## config.mk

```make
export PLATFORM = ihp-sg13g2
export DESIGN_NAME = wb_master_arbiter
export DESIGN_NICKNAME = d
export VERILOG_FILES = /design/src/rtl/wb_master_arbiter_pkg.sv /design/src/rtl/wb_arb_watchdog.sv /design/src/rtl/wb_master_arbiter.sv
export SDC_FILE = /design/constraint.sdc
export NUM_CORES = 1
export LEC_CHECK = 0
export BUFFER_PORTS_ARGS = -buffer_cell sg13g2_buf_2
export CELL_PAD_IN_SITES_DETAIL_PLACEMENT = 2
export CELL_PAD_IN_SITES_GLOBAL_PLACEMENT = 2
export CORE_ASPECT_RATIO = 0.6
export CORE_MARGIN = 20
export CORE_UTILIZATION = 16
export CTS_BUF_LIST = sg13g2_buf_16
export CTS_CLUSTER_SIZE = 8
export DETAILED_ROUTE_END_ITERATION = 6
export HOLD_SLACK_MARGIN = 0.1
export PLACE_DENSITY_LB_ADDON = 0.1
export REMOVE_ABC_BUFFERS = 1
export SYNTH_ARGS = -nofsm -noshare
export SYNTH_HDL_FRONTEND = slang
export SYNTH_SLANG_ARGS = --single-unit
```

## constraint.sdc

```tcl
create_clock -name clk -period 1.65 [get_ports clk]
set_clock_uncertainty 0.2 [all_clocks]
set_input_delay 0.33 -clock clk [delete_from_list [all_inputs] [get_ports clk]]
set_output_delay 0.33 -clock clk [all_outputs]
set_load 0.03 [all_outputs]
```

## src/rtl/wb_master_arbiter_pkg.sv

```systemverilog
// Shared constants and types for the two-master pipelined Wishbone arbiter.
// Holds the FSM encodings, default limits and the debug view of arbiter state.
package wb_master_arbiter_pkg;

    localparam int MAX_OUT_DEF = 4;
    localparam int TIMEOUT_DEF = 255;

    localparam logic [1:0] ST_IDLE = 2'd0;
    localparam logic [1:0] ST_OWN0 = 2'd1;
    localparam logic [1:0] ST_OWN1 = 2'd2;

    typedef struct packed {
        logic [1:0] state;
        logic       last;
        logic [3:0] outstanding;
    } arb_dbg_t;

endpackage

```

## src/rtl/wb_arb_watchdog.sv

```systemverilog
// Ack watchdog: counts consecutive busy cycles without an ack and
// pulses expire for one cycle when the limit is reached.
module wb_arb_watchdog #(
    parameter int TIMEOUT = 255
) (
    input  logic clk,
    input  logic rst,
    input  logic active,
    input  logic ack,
    input  logic clear,
    output logic expire
);

    localparam logic [15:0] LIMIT = 16'(TIMEOUT - 1);

    logic [15:0] cnt;

    // Fires in the TIMEOUT-th consecutive busy cycle, not one cycle later.
    assign expire = active & ~ack & ~clear & (cnt == LIMIT);

    always_ff @(posedge clk or negedge rst) begin
        if (!rst) begin
            cnt <= '0;
        end else if (clear || !active || ack || expire) begin
            cnt <= '0;
        end else begin
            cnt <= cnt + 16'd1;
        end
    end

endmodule

```

## src/rtl/wb_master_arbiter.sv

```systemverilog
// Two-master (CPU m0, DMA m1) arbiter onto one pipelined Wishbone slave,
// with an outstanding-strobe limit, round-robin ties and an ack watchdog.
module wb_master_arbiter
    import wb_master_arbiter_pkg::*;
#(
    parameter int MAX_OUT = MAX_OUT_DEF,
    parameter int TIMEOUT = TIMEOUT_DEF
) (
    input  logic        clk,
    input  logic        rst,
    input  logic [31:0] m0_adr,
    input  logic [31:0] m0_out,
    input  logic [3:0]  m0_sel,
    input  logic        m0_we,
    input  logic        m0_cyc,
    input  logic        m0_stb,
    output logic [31:0] m0_in,
    output logic        m0_ack,
    output logic        m0_stall,
    output logic        m0_err,
    input  logic [31:0] m1_adr,
    input  logic [31:0] m1_out,
    input  logic [3:0]  m1_sel,
    input  logic        m1_we,
    input  logic        m1_cyc,
    input  logic        m1_stb,
    output logic [31:0] m1_in,
    output logic        m1_ack,
    output logic        m1_stall,
    output logic        m1_err,
    output logic [31:0] s_adr,
    output logic [31:0] s_out,
    output logic [3:0]  s_sel,
    output logic        s_we,
    output logic        s_cyc,
    output logic        s_stb,
    input  logic [31:0] s_in,
    input  logic        s_ack,
    input  logic        s_stall,
    output logic [1:0]  grant,
    output logic        timeout_flag,
    output arb_dbg_t    dbg
);

    localparam logic [3:0] MAX_OUT_L = 4'(MAX_OUT);

    logic [1:0]  state, state_nxt;
    logic        last, last_nxt;
    logic [3:0]  outstanding, out_nxt;

    logic        own0, own1, owning;
    logic [31:0] o_adr, o_out;
    logic [3:0]  o_sel;
    logic        o_we, o_cyc, o_stb, o_stall;
    logic        accept, ack_fwd, abort, full, expire, wd_active;

    assign own0   = (state == ST_OWN0);
    assign own1   = (state == ST_OWN1);
    assign owning = own0 | own1;

    always_comb begin
        o_adr = '0;
        o_out = '0;
        o_sel = '0;
        o_we  = 1'b0;
        o_cyc = 1'b0;
        o_stb = 1'b0;
        if (own0) begin
            o_adr = m0_adr;
            o_out = m0_out;
            o_sel = m0_sel;
            o_we  = m0_we;
            o_cyc = m0_cyc;
            o_stb = m0_stb;
        end else if (own1) begin
            o_adr = m1_adr;
            o_out = m1_out;
            o_sel = m1_sel;
            o_we  = m1_we;
            o_cyc = m1_cyc;
            o_stb = m1_stb;
        end
    end

    // Handshake: a strobe is accepted in any cycle where stb=1 and stall=0;
    // each accepted strobe is retired by exactly one ack (or by abort/timeout).
    assign full    = (outstanding == MAX_OUT_L);
    assign s_adr   = o_adr;
    assign s_out   = o_out;
    assign s_sel   = o_sel;
    assign s_we    = o_we;
    assign s_cyc   = o_cyc;
    assign s_stb   = o_cyc & o_stb & (outstanding < MAX_OUT_L);
    assign accept  = s_stb & ~s_stall;
    assign ack_fwd = o_cyc & s_ack & (outstanding != 4'd0);
    assign abort   = owning & ~o_cyc;
    assign o_stall = s_stall | full;

    assign wd_active = owning & (outstanding != 4'd0);

    wb_arb_watchdog #(
        .TIMEOUT(TIMEOUT)
    ) u_watchdog (
        .clk   (clk),
        .rst   (rst),
        .active(wd_active),
        .ack   (ack_fwd),
        .clear (abort),
        .expire(expire)
    );

    assign m0_in    = own0 ? s_in : 32'd0;
    assign m0_ack   = own0 & ack_fwd;
    assign m0_stall = own0 ? o_stall : 1'b1;
    assign m0_err   = own0 & expire;
    assign m1_in    = own1 ? s_in : 32'd0;
    assign m1_ack   = own1 & ack_fwd;
    assign m1_stall = own1 ? o_stall : 1'b1;
    assign m1_err   = own1 & expire;

    always_comb begin
        state_nxt = state;
        last_nxt  = last;
        case (state)
            ST_IDLE: begin
                if (m0_cyc && m1_cyc) begin
                    state_nxt = last ? ST_OWN0 : ST_OWN1;
                end else if (m0_cyc) begin
                    state_nxt = ST_OWN0;
                end else if (m1_cyc) begin
                    state_nxt = ST_OWN1;
                end
            end
            ST_OWN0: begin
                if (!m0_cyc) begin
                    state_nxt = ST_IDLE;
                    last_nxt  = 1'b0;
                end
            end
            ST_OWN1: begin
                if (!m1_cyc) begin
                    state_nxt = ST_IDLE;
                    last_nxt  = 1'b1;
                end
            end
            default: state_nxt = ST_IDLE;
        endcase
    end

    always_comb begin
        out_nxt = outstanding;
        if (abort || expire || !owning) begin
            out_nxt = 4'd0;
        end else if (accept && !ack_fwd) begin
            out_nxt = outstanding + 4'd1;
        end else if (!accept && ack_fwd) begin
            out_nxt = outstanding - 4'd1;
        end
    end

    always_ff @(posedge clk or negedge rst) begin
        if (!rst) begin
            state        <= ST_IDLE;
            last         <= 1'b1;
            outstanding  <= 4'd0;
            timeout_flag <= 1'b0;
        end else begin
            state        <= state_nxt;
            last         <= last_nxt;
            outstanding  <= out_nxt;
            timeout_flag <= timeout_flag | expire;
        end
    end

    assign grant = {own1, own0};
    assign dbg   = '{state: state, last: last, outstanding: outstanding};

endmodule

```

==> results.md, run 1 <==
## Run status
- finished clean — result of the run

## Cells and area
- 932 — nets
- 1,912 — fillcell total
- 752 — Layout Cells excl Fill
- 8240 µm² — final non-filler cell area
- 0 — antenna fix cells
- 94.8% — layout overhead on the synthesized area
- 51.3% — fraction of final layout cells sized beyond drive strength 1

## Detailed routing
- 40.0 µm — Routed wire per std cell
- 30.1 mm — sum of routed wire length over all layers
- 5.33 — post-detailed-route via-to-cell ratio
- 552 µm — Metal4 routed wirelength
- 18.9 mm — total routed wire length on the Metal2 layer
- 4 — detailed-router iteration count before antenna repair
- 0 — DRC Markers
- 10.7 mm — Metal3 routed wirelength
- 0 — Antenna Nets Post-Route
- 4,008 — via count
- 155 — Initial DRC Count

## Floorplanning
- 166 µm — vertical die dimension
- 16.7% — initial core utilization
- 250 µm — Die Wd
- 41,500 µm² — Die Area
- 25,300 µm² — Core Area
- 0 — number of tap cells added at floorplan
- 329 — I/O pins
- 32 — number of placement rows

## Timing
- 99.3% — period utilization
- 0 — max-fanout violation count
- 0 — Slew Viols, Final
- 90.3% — max-slew headroom at the worst pin
- yes — RSZ-0062 raised after global routing
- 0 — number of endpoints with negative hold slack in the final report
- 1.64 ns — minimum period implied by the final worst setup slack
- 0.610 GHz — achievable clock frequency
- 0 — final setup violating endpoints
- 0 ns — sum of negative setup slack
- 0.243 ns — measured slew at the worst slew-check pin

## Synthesis
- 27.8% — sequential share of the synthesized area
- 24 — #FFs+latches synth
- sg13g2_inv_1, sg13g2_a22oi_1, sg13g2_and2_1, sg13g2_nor2_1, sg13g2_buf_1 — top cells by instance count after synthesis
- sg13g2_dfrbpq_1 — cell taking the most area after synthesis
- 374 — cells after synthesis
- sg13g2_dfrbpq_1, sg13g2_a22oi_1, sg13g2_and2_1 — largest cells by area after synthesis
- 11.3 µm² — mean post-synth cell area
- sg13g2_inv_1 — most instantiated library cell after synthesis
- sg13g2_dfrbpq_1 — most frequently used flop master after synthesis
- 4230 µm² — Synth Cell Area
- 1 — number of synthesis warnings
- 27.8% — share of the synthesized area in the top cell type
- 28 — synth unique cells

## Clock tree
- 5 — number of buffers created by CTS
- 24 — # clock sinks
- 0.02 ns — Worst-path clk slew
- 2 — maximum level of the CTS H-tree
- sg13g2_buf_16 — clock root buffer
- 0.14 ns — clock latency of the later-clocked register in the worst-skew pair
- 2 — buffers from clock root to sink, at most
- built — CTS tree

## Worst setup path
- 1.11 ns — data arrival time of the worst path
- register to output pin — kind of critical path
- 5 — maximum fanout along the worst path
- u_watchdog.cnt[1] — reg2reg start
- output pin — Critical Path End Type
- state[0] — critical path launch point
- 1.12 ns — critical path data required time
- 0.14 ns — flop-to-flop setup slack
- register — Critical Path Start Type

## Placement
- 27.2 mm — sum of net half-perimeters after detailed placement
- 7610 µm² — post-detailed-placement cell area
- 0.641 — weighted congestion reported at the end of routability-driven placement
- 328 — input/output buffers
- 731 — cell count after placement

## Min path
- register to register — Hold WC Path Type
- u_watchdog.cnt[4] — start point of the worst hold path

## Job
- 0 — max cap viols

## GRT
- 0 — initial antenna violation count
- 4,426 — vias in the first global route
- 41.0 mm — wire length of the first global-routing pass
- 9.30% — overall routing resource usage
- 9 — maximum number of pins on one net before global-route repair
- 0 — Congestion Overflow GR

## Power
- 3.48 mW — total power after layout
- 422 nW/µm² — Power Density
- 1100 nW — Leak
- 13.4 mV — Worst IR Drop VDD

[cell families (layout without fill, tap and decap cells)]
logic type	Yosys count	count (layout)	share of synthesized area, %
buf+inv	104	482	14.6
xor+xnor	15	15	5.15
simple gates	144	144	30.4
compound gates	86	86	21.6
flops	24	24	27.8
mux	1	1	0.429
[path summary, 6_finish.rpt]
kind                                 endpoint  depth (start not counted)
max                                    m1_err                          7
min                         u_watchdog.cnt[4]                          2
max reg2reg                u_watchdog.cnt[15]                          7
min reg2reg                 u_watchdog.cnt[4]                          2
max in group asynchronous  u_watchdog.cnt[15]                          2
min in group asynchronous            state[0]                          1
[stage by stage]
stage	setup slack [ns]	hold WS (ns)	util, %
floorplan	-0.804	0.0942	-
global placement	0.0763	0.0906	30.0
detailed placement	-0.128	0.0811	30.1
CTS	0.00152	0.137	31.5
global route	-0.0939	0.163	32.5
finish	0.0116	0.132	32.5
[state kept, by name, summed over array words and instances, names as in the netlist]
| signal | count |
|---|---|
| outstanding | 4 |
| state | 2 |
| timeout_flag | 1 |
| last | 1 |
| u_watchdog.cnt | 16 |
[final cells by class]
class / instances / area, µm² / area share, %
Sequential cell: 24 / 1180 / 14.3
Clock buffer: 5 / 227 / 2.75
Multi-Input combinational cell: 246 / 2480 / 30.2
Inverter: 77 / 428 / 5.20
Timing Repair Buffer: 400 / 3920 / 47.6
[worst max-delay path: stages (launching register included)]
cell,delay (ns)
sg13g2_dfrbpq_2,0.20
sg13g2_buf_2,0.10
sg13g2_nand3b_1,0.14
sg13g2_nand2_2,0.08
sg13g2_nand2_1,0.08
sg13g2_nand2b_1,0.13
sg13g2_nor2_1,0.10
sg13g2_buf_2,0.14
[cell usage in the layout, fill, tap and decap left out, drive strengths merged, types with 2 or more instances in the layout]
cell	synthesis	final
nor2	28	28
o21ai	4	4
xnor2	5	5
inv	77	77
nand3	5	5
a22oi	71	71
nand3b	3	3
nand2b	7	7
nor3	3	3
dfrbpq	24	24
nor4	2	2
xor2	10	10
and4	4	4
a21o	2	2
and2	67	67
nand2	16	16
nor2b	4	4
a21oi	9	9
buf	27	404
and3	2	2
[what timing repair did]
item | CTS | global route
gates resized for setup | 20 | 38
pin swaps | 3 | 4
hold buffers | 1 | 0
setup buffers | 8 | 9
hold endpoints to repair | 1 | 0
endpoints found under the setup margin | 96 | 73
[routing by layer]
layer   GRT usage, %  vias up  share of wire (%)
Metal4         0.260        0                1.8
Metal1             -     1997                  -
Metal3          12.2       45                 35
Metal5             0        -                  0
Metal2          26.3     1966                 63
[report_power, final]
group	internal, mW	switching (mW)
sequential	0.819	0.0130
combinational	0.811	1.21
clock	0.441	0.184
total	2.07	1.40
(Power assumes the default switching activity.)
==> run 2: changes to the inputs <==
--- a/config.mk
+++ b/config.mk
@@ -5,6 +5,7 @@
 export SDC_FILE = /design/constraint.sdc
 export NUM_CORES = 1
 export LEC_CHECK = 0
+export ABC_AREA = 1
 export BUFFER_PORTS_ARGS = -buffer_cell sg13g2_buf_2
 export CELL_PAD_IN_SITES_DETAIL_PLACEMENT = 2
 export CELL_PAD_IN_SITES_GLOBAL_PLACEMENT = 2
==> results.md, run 2 <==
## Run status
- finished clean — result of the run

## Worst setup path
- output pin — Critical Path End Type
- 12 — depth of the worst register-to-register path
- 1.08 ns — data arrival time of the worst path
- outstanding[2] — capture point of the worst reg-to-reg path
- state[1] — critical path launch point
- 0.06 ns — flop-to-flop setup slack
- 8 — maximum fanout along the worst path
- 1.12 ns — critical path data required time
- buffers and inverters — Crit path max-delay family
- s_out[23] — Critical path destination
- 8 — logic depth of the worst setup path including buffers
- register — Critical Path Start Type
- sg13g2_dfrbpq_2 — cell with the largest stage delay on the worst path
- register to output pin — kind of critical path
- 0.20 ns — Crit path largest cell delay
- 6 — Buf+Inv Stages, Crit Path
- inv_2, nor2_2, inv_2, buf_8, buf_16, buf_8, o21ai_1, buf_2 — cell breakdown of the critical path
- state[1] — reg2reg start

## Detailed routing
- 4,345 — via count
- 170 — Initial DRC Count
- 11.9 mm — Metal3 routed wirelength
- 4.85 — post-detailed-route via-to-cell ratio
- 0 — DRC Markers
- 16.5 mm — total routed wire length on the Metal2 layer
- 28.6 mm — sum of routed wire length over all layers
- 4 — detailed-router iteration count before antenna repair
- 262 µm — Metal4 routed wirelength
- 32.0 µm — Routed wire per std cell
- 0 — Antenna Nets Post-Route

## Synthesis
- 1 — number of synthesis warnings
- sg13g2_dfrbpq_1 — cell taking the most area after synthesis
- 24 — #FFs+latches synth
- sg13g2_dfrbpq_1 — most frequently used flop master after synthesis
- 19 — synth unique cells
- 4740 µm² — Synth Cell Area
- sg13g2_inv_1 — most instantiated library cell after synthesis
- sg13g2_dfrbpq_1, sg13g2_nand2_1, sg13g2_inv_1 — largest cells by area after synthesis
- 24.8% — share of the synthesized area in the top cell type
- 24.8% — sequential share of the synthesized area
- sg13g2_inv_1, sg13g2_nand2_1, sg13g2_nor2_1, sg13g2_o21ai_1, sg13g2_buf_1 — top cells by instance count after synthesis
- 505 — cells after synthesis
- 9.38 µm² — mean post-synth cell area

## Floorplanning
- 34 — number of placement rows
- 16.6% — initial core utilization
- 0 — number of tap cells added at floorplan
- 173 µm — vertical die dimension
- 45,400 µm² — Die Area
- 329 — I/O pins
- 28,500 µm² — Core Area
- 262 µm — Die Wd

## Cells and area
- u_watchdog.cnt — register bank with the most flops
- 1180 µm² — sequential cell area
- u_watchdog.cnt: 16 flops, outstanding: 4 flops, state: 2 flops — Top Registers
- 31.4% — share of the core filled with cells in the final layout
- 16 — max FFs per register
- 0 — antenna fix cells
- 46.7% — fraction of final layout cells sized beyond drive strength 1
- 8950 µm² — final non-filler cell area
- 2750 µm² — area of the multi-input gates
- sg13g2_buf_2 — most common cell after layout, fill and taps aside
- 2,212 — fillcell total
- sg13g2_buf_2, sg13g2_inv_1, sg13g2_nand2_1 — most frequent cells in the layout
- 1,076 — nets
- 89.0% — layout overhead on the synthesized area

## Timing
- 0 — Slew Viols, Final
- 0 — number of endpoints with negative hold slack in the final report
- yes — RSZ-0062 raised after global routing
- 0.171 ns — measured slew at the worst slew-check pin
- 1.61 ns — minimum period implied by the final worst setup slack
- 0 — max-fanout violation count
- 97.7% — period utilization
- 0.621 GHz — achievable clock frequency
- 0 — final setup violating endpoints
- 93.2% — max-slew headroom at the worst pin

## Clock tree
- 0.02 ns — Worst-path clk slew
- 0.14 ns — clock latency of the later-clocked register in the worst-skew pair
- 5 — number of buffers created by CTS
- built — CTS tree
- sg13g2_buf_16 — clock root buffer
- 2 — buffers from clock root to sink, at most
- 24 — # clock sinks
- 2 — maximum level of the CTS H-tree

## Placement
- 8000 µm² — post-detailed-placement cell area
- 25.7 mm — sum of net half-perimeters after detailed placement
- 0.649 — weighted congestion reported at the end of routability-driven placement
- 328 — input/output buffers

## GRT
- 9 — maximum number of pins on one net before global-route repair
- 7.90% — overall routing resource usage
- 0 — Congestion Overflow GR
- 0 — initial antenna violation count
- 39.6 mm — wire length of the first global-routing pass
- 4,786 — vias in the first global route

## Power
- 15.7% — sequential power share
- 2.74 mW — net switching power figure
- 2.80 mW — Power Internal
- 10.4 mV — Worst IR Drop VDD
- 49.4% — Sw Ratio
- 1240 nW — Leak
- 73.0% — power share of the combinational group
- 11.4% — portion of total power attributed to the clock network
- 619 nW/µm² — Power Density

## Min path
- register to register — Hold WC Path Type

## Job
- 0 — max cap viols

==> run 2: cells by family after synthesis <==
| family | synth area share (%) |
|---|---|
| AOI/OAI and AO/OA | 14.4 |
| buffers and inverters | 19.0 |
| DFF | 24.8 |
| muxes | 0.383 |
| and+or+nand+nor | 41.3 |
==> run 2: power groups by stage <==
stage / sequential, mW / clock, mW / combinational [mW]
3_3_place_gp: 0.866 / 0 / 3.57
2_1_floorplan: 0.887 / 0 / 1.94
6_report: 0.868 / 0.630 / 4.04
5_1_grt: 0.871 / 0.666 / 4.33
4_1_cts: 0.868 / 0.644 / 3.73
3_5_place_dp: 0.869 / 0 / 3.58
==> run 2: worst reg2reg max path: stages, from the launching register on <==
cell,delay (ns)
sg13g2_dfrbpq_2,0.20
sg13g2_inv_2,0.03
sg13g2_nor2_2,0.11
sg13g2_nand2_2,0.08
sg13g2_nand2_2,0.07
sg13g2_buf_2,0.09
sg13g2_nand2_2,0.05
sg13g2_nor3_2,0.16
sg13g2_nand2_2,0.14
sg13g2_nor2b_2,0.13
sg13g2_nor3_2,0.10
sg13g2_nand2_1,0.07
sg13g2_nand2_1,0.04
==> run 2: how the worst min path moves through the flow <==
stage	from	to	slack, ns	cells after the start
2_1_floorplan	u_watchdog.cnt[0]	u_watchdog.cnt[0]	0.07	1
3_3_place_gp	timeout_flag	timeout_flag	0.07	1
3_5_place_dp	timeout_flag	timeout_flag	0.08	1
4_1_cts	u_watchdog.cnt[0]	u_watchdog.cnt[0]	0.11	1
5_1_grt	rst	outstanding[3]	0.15	1
6_report	u_watchdog.cnt[8]	u_watchdog.cnt[8]	0.12	2
==> run 2: final cells by class <==
cell class | count | area share, %
Multi-Input combinational cell | 325 | 30.7
Timing Repair Buffer | 413 | 45.6
Clock buffer | 5 | 2.53
Inverter | 129 | 7.90
Sequential cell | 24 | 13.2
==> run 2: timing repair <==
item / in CTS / in global routing
resized for setup: 35 / 63
hold buffers: 1 / 1
gates cloned: 0 / 0
hold endpoints to repair: 1 / 1
pin swaps: 2 / 15
setup buffers: 11 / 21
setup endpoints to repair: 124 / 127
==> run 2: metrics by stage <==
step	setup WS [ns]	instances	TNS, ns	hold WS, ns	power, mW
after CTS	-0.00504	879	-0.00912	0.112	5.24
after floorplan	-2.07	478	-213.51	0.0723	2.83
after detailed placement	-0.00434	862	-0.00434	0.0806	4.45
after global routing	-0.0765	896	-0.543	0.150	5.86
after global placement	0.0388	862	0	0.0747	4.43
final	0.0384	896	0	0.124	5.54
==> run 2: per-layer routing <==
layer	up-vias	share of wire, %	track usage, %
Metal5	-	0	0
Metal4	0	0.91	0
Metal3	36	42	12.1
Metal2	2017	57	20.4
Metal1	2292	-	-
==> run 3: changes to the inputs <==
--- a/config.mk
+++ b/config.mk
@@ -10,13 +10,13 @@
 export CELL_PAD_IN_SITES_DETAIL_PLACEMENT = 2
 export CELL_PAD_IN_SITES_GLOBAL_PLACEMENT = 2
 export CORE_ASPECT_RATIO = 0.6
-export CORE_MARGIN = 20
-export CORE_UTILIZATION = 16
+export CORE_MARGIN = 22
+export CORE_UTILIZATION = 18
 export CTS_BUF_LIST = sg13g2_buf_16
 export CTS_CLUSTER_SIZE = 8
 export DETAILED_ROUTE_END_ITERATION = 6
 export HOLD_SLACK_MARGIN = 0.1
-export PLACE_DENSITY_LB_ADDON = 0.1
+export PLACE_DENSITY = 0.95
 export REMOVE_ABC_BUFFERS = 1
 export SYNTH_ARGS = -nofsm -noshare
 export SYNTH_HDL_FRONTEND = slang
==> constraint.sdc (replaced) <==
create_clock -name clk -period 1.89 [get_ports clk]
set_clock_uncertainty 0.2 [all_clocks]
set_input_delay 0.378 -clock clk [delete_from_list [all_inputs] [get_ports clk]]
set_output_delay 0.378 -clock clk [all_outputs]
set_load 0.03 [all_outputs]
==> results.md, run 3 (synthesized netlist as in run 2, its figures left out) <==
## Power
- 15.7 mV — Worst IR Drop VDD
- 4.41 mW — total power after layout
- 535 nW/µm² — Power Density
- 1140 nW — Leak

## Run status
- finished clean — result of the run

## Cells and area
- 74.2% — layout overhead on the synthesized area
- u_watchdog.cnt — register bank with the most flops
- 16 — max FFs per register
- 8250 µm² — final non-filler cell area
- 2,024 — fillcell total
- 1180 µm² — sequential cell area
- 1,045 — nets
- sg13g2_buf_2 — most common cell after layout, fill and taps aside
- u_watchdog.cnt: 16 flops, outstanding: 4 flops, state: 2 flops — Top Registers
- 2670 µm² — area of the multi-input gates
- sg13g2_buf_2, sg13g2_inv_1, sg13g2_nand2_1 — most frequent cells in the layout
- 43.0% — fraction of final layout cells sized beyond drive strength 1
- 0 — antenna fix cells

## Floorplanning
- 43,000 µm² — Die Area
- 26,100 µm² — Core Area
- 33 — number of placement rows
- 253 µm — Die Wd
- 170 µm — vertical die dimension
- 0 — number of tap cells added at floorplan
- 18.1% — initial core utilization
- 329 — I/O pins

## Clock tree
- 2 — buffers from clock root to sink, at most
- built — CTS tree
- 24 — # clock sinks
- 0.02 ns — Worst-path clk slew
- sg13g2_buf_16 — clock root buffer
- 5 — number of buffers created by CTS
- 2 — maximum level of the CTS H-tree
- 0.14 ns — clock latency of the later-clocked register in the worst-skew pair

## Placement
- 25.0 mm — sum of net half-perimeters after detailed placement
- 0.640 — weighted congestion reported at the end of routability-driven placement
- 328 — input/output buffers
- 7890 µm² — post-detailed-placement cell area

## Min path
- register to register — Hold WC Path Type
- u_watchdog.cnt[6] — hold-critical path endpoint
- 2 — worst hold path stage count
- u_watchdog.cnt[6] — start point of the worst hold path

## GRT
- 37.9 mm — wire length of the first global-routing pass
- 9 — maximum number of pins on one net before global-route repair
- 4,627 — vias in the first global route
- 0 — Congestion Overflow GR
- 0 — initial antenna violation count
- 8.02% — overall routing resource usage

## Timing
- 89.5% — max-slew headroom at the worst pin
- 0 — final setup violating endpoints
- 0.263 ns — measured slew at the worst slew-check pin
- 0 — Slew Viols, Final
- 0.563 GHz — achievable clock frequency
- 0.123 ns — hold_ws
- 0 — number of endpoints with negative hold slack in the final report
- 1.78 ns — minimum period implied by the final worst setup slack
- 94.0% — period utilization
- no — RSZ-0062 raised after global routing
- 0 — max-fanout violation count

## Worst setup path
- 1.20 ns — data arrival time of the worst path
- 6 — maximum fanout along the worst path
- u_watchdog.cnt[0] — reg2reg start
- 0.14 ns — flop-to-flop setup slack
- 9 — depth of the worst register-to-register path
- 1.31 ns — critical path data required time
- register — Critical Path Start Type
- output pin — Critical Path End Type
- register to output pin — kind of critical path
- u_watchdog.cnt[15] — capture point of the worst reg-to-reg path

## Detailed routing
- 31.9 µm — Routed wire per std cell
- 0 — DRC Markers
- 4,268 — via count
- 0 — Antenna Nets Post-Route
- 4 — detailed-router iteration count before antenna repair
- 136 — Initial DRC Count
- 4.93 — post-detailed-route via-to-cell ratio
- 27.6 mm — sum of routed wire length over all layers

## Job
- 0 — max cap viols

## run 3: layout make-up
cell class | instances | share of cell area, %
timing repair buffer | 382 | 42.1
clock buffer | 5 | 2.75
inverter | 129 | 8.53
sequential | 24 | 14.3
multi-input combinational | 325 | 32.4
## run 3: worst max path at each step
stage | start | to | slack [ns] | depth (start not counted)
6_report | state[1] | m0_ack | 0.11 | 9
2_1_floorplan | state[0] | m0_in[0] | -1.88 | 4
5_1_grt | state[1] | m1_err | 0.0002 | 10
3_3_place_gp | state[0] | s_out[17] | 0.14 | 8
4_1_cts | state[0] | s_adr[10] | 0.002 | 8
3_5_place_dp | state[0] | s_out[17] | 0.08 | 8
## run 3: layer usage
layer   wire length [µm]  up-vias  part of all wire, %  global-route usage (%)
Metal4               375        0                  1.4                       0
Metal2             14900     1983                   54                    19.6
Metal5                 0        -                    0                       0
Metal3             12400       54                   45                    13.2
Metal1                 -     2231                    -                       -
## run 3: through the flow
step                      instances  util (%)  setup TNS, ns  setup slack (ns)
final                           865      31.6              0             0.113
after global routing            865      31.6              0          0.000166
after CTS                       859      31.3              0           0.00218
after detailed placement        850      30.2              0            0.0801
after global placement          850      30.2              0             0.144
after floorplan                 478         -        -180.68             -1.88
## run 3: worst max-delay path: stages, from the launching register on
cell and delay (ns):
sg13g2_dfrbpq_1 0.21, sg13g2_inv_1 0.05, sg13g2_nor2_2 0.09, sg13g2_buf_1 0.10, sg13g2_nand2_2 0.06, sg13g2_nand2_2 0.10
sg13g2_nand3_1 0.10, sg13g2_buf_4 0.11, sg13g2_nor2_1 0.11, sg13g2_buf_2 0.15
## run 3: repair_timing
item | CTS | global route
hold buffers | 1 | 0
setup buffers | 3 | 6
pin swaps | 2 | 6
endpoints found under the hold margin | 1 | 0
gates resized for setup | 6 | 8
endpoints found under the setup margin | 33 | 64
## run 3: power breakdown
part           internal [mW]  switching, mW  total (mW)
sequential             0.735         0.0196       0.755
combinational          0.985           2.13        3.11
clock                  0.385          0.157       0.543
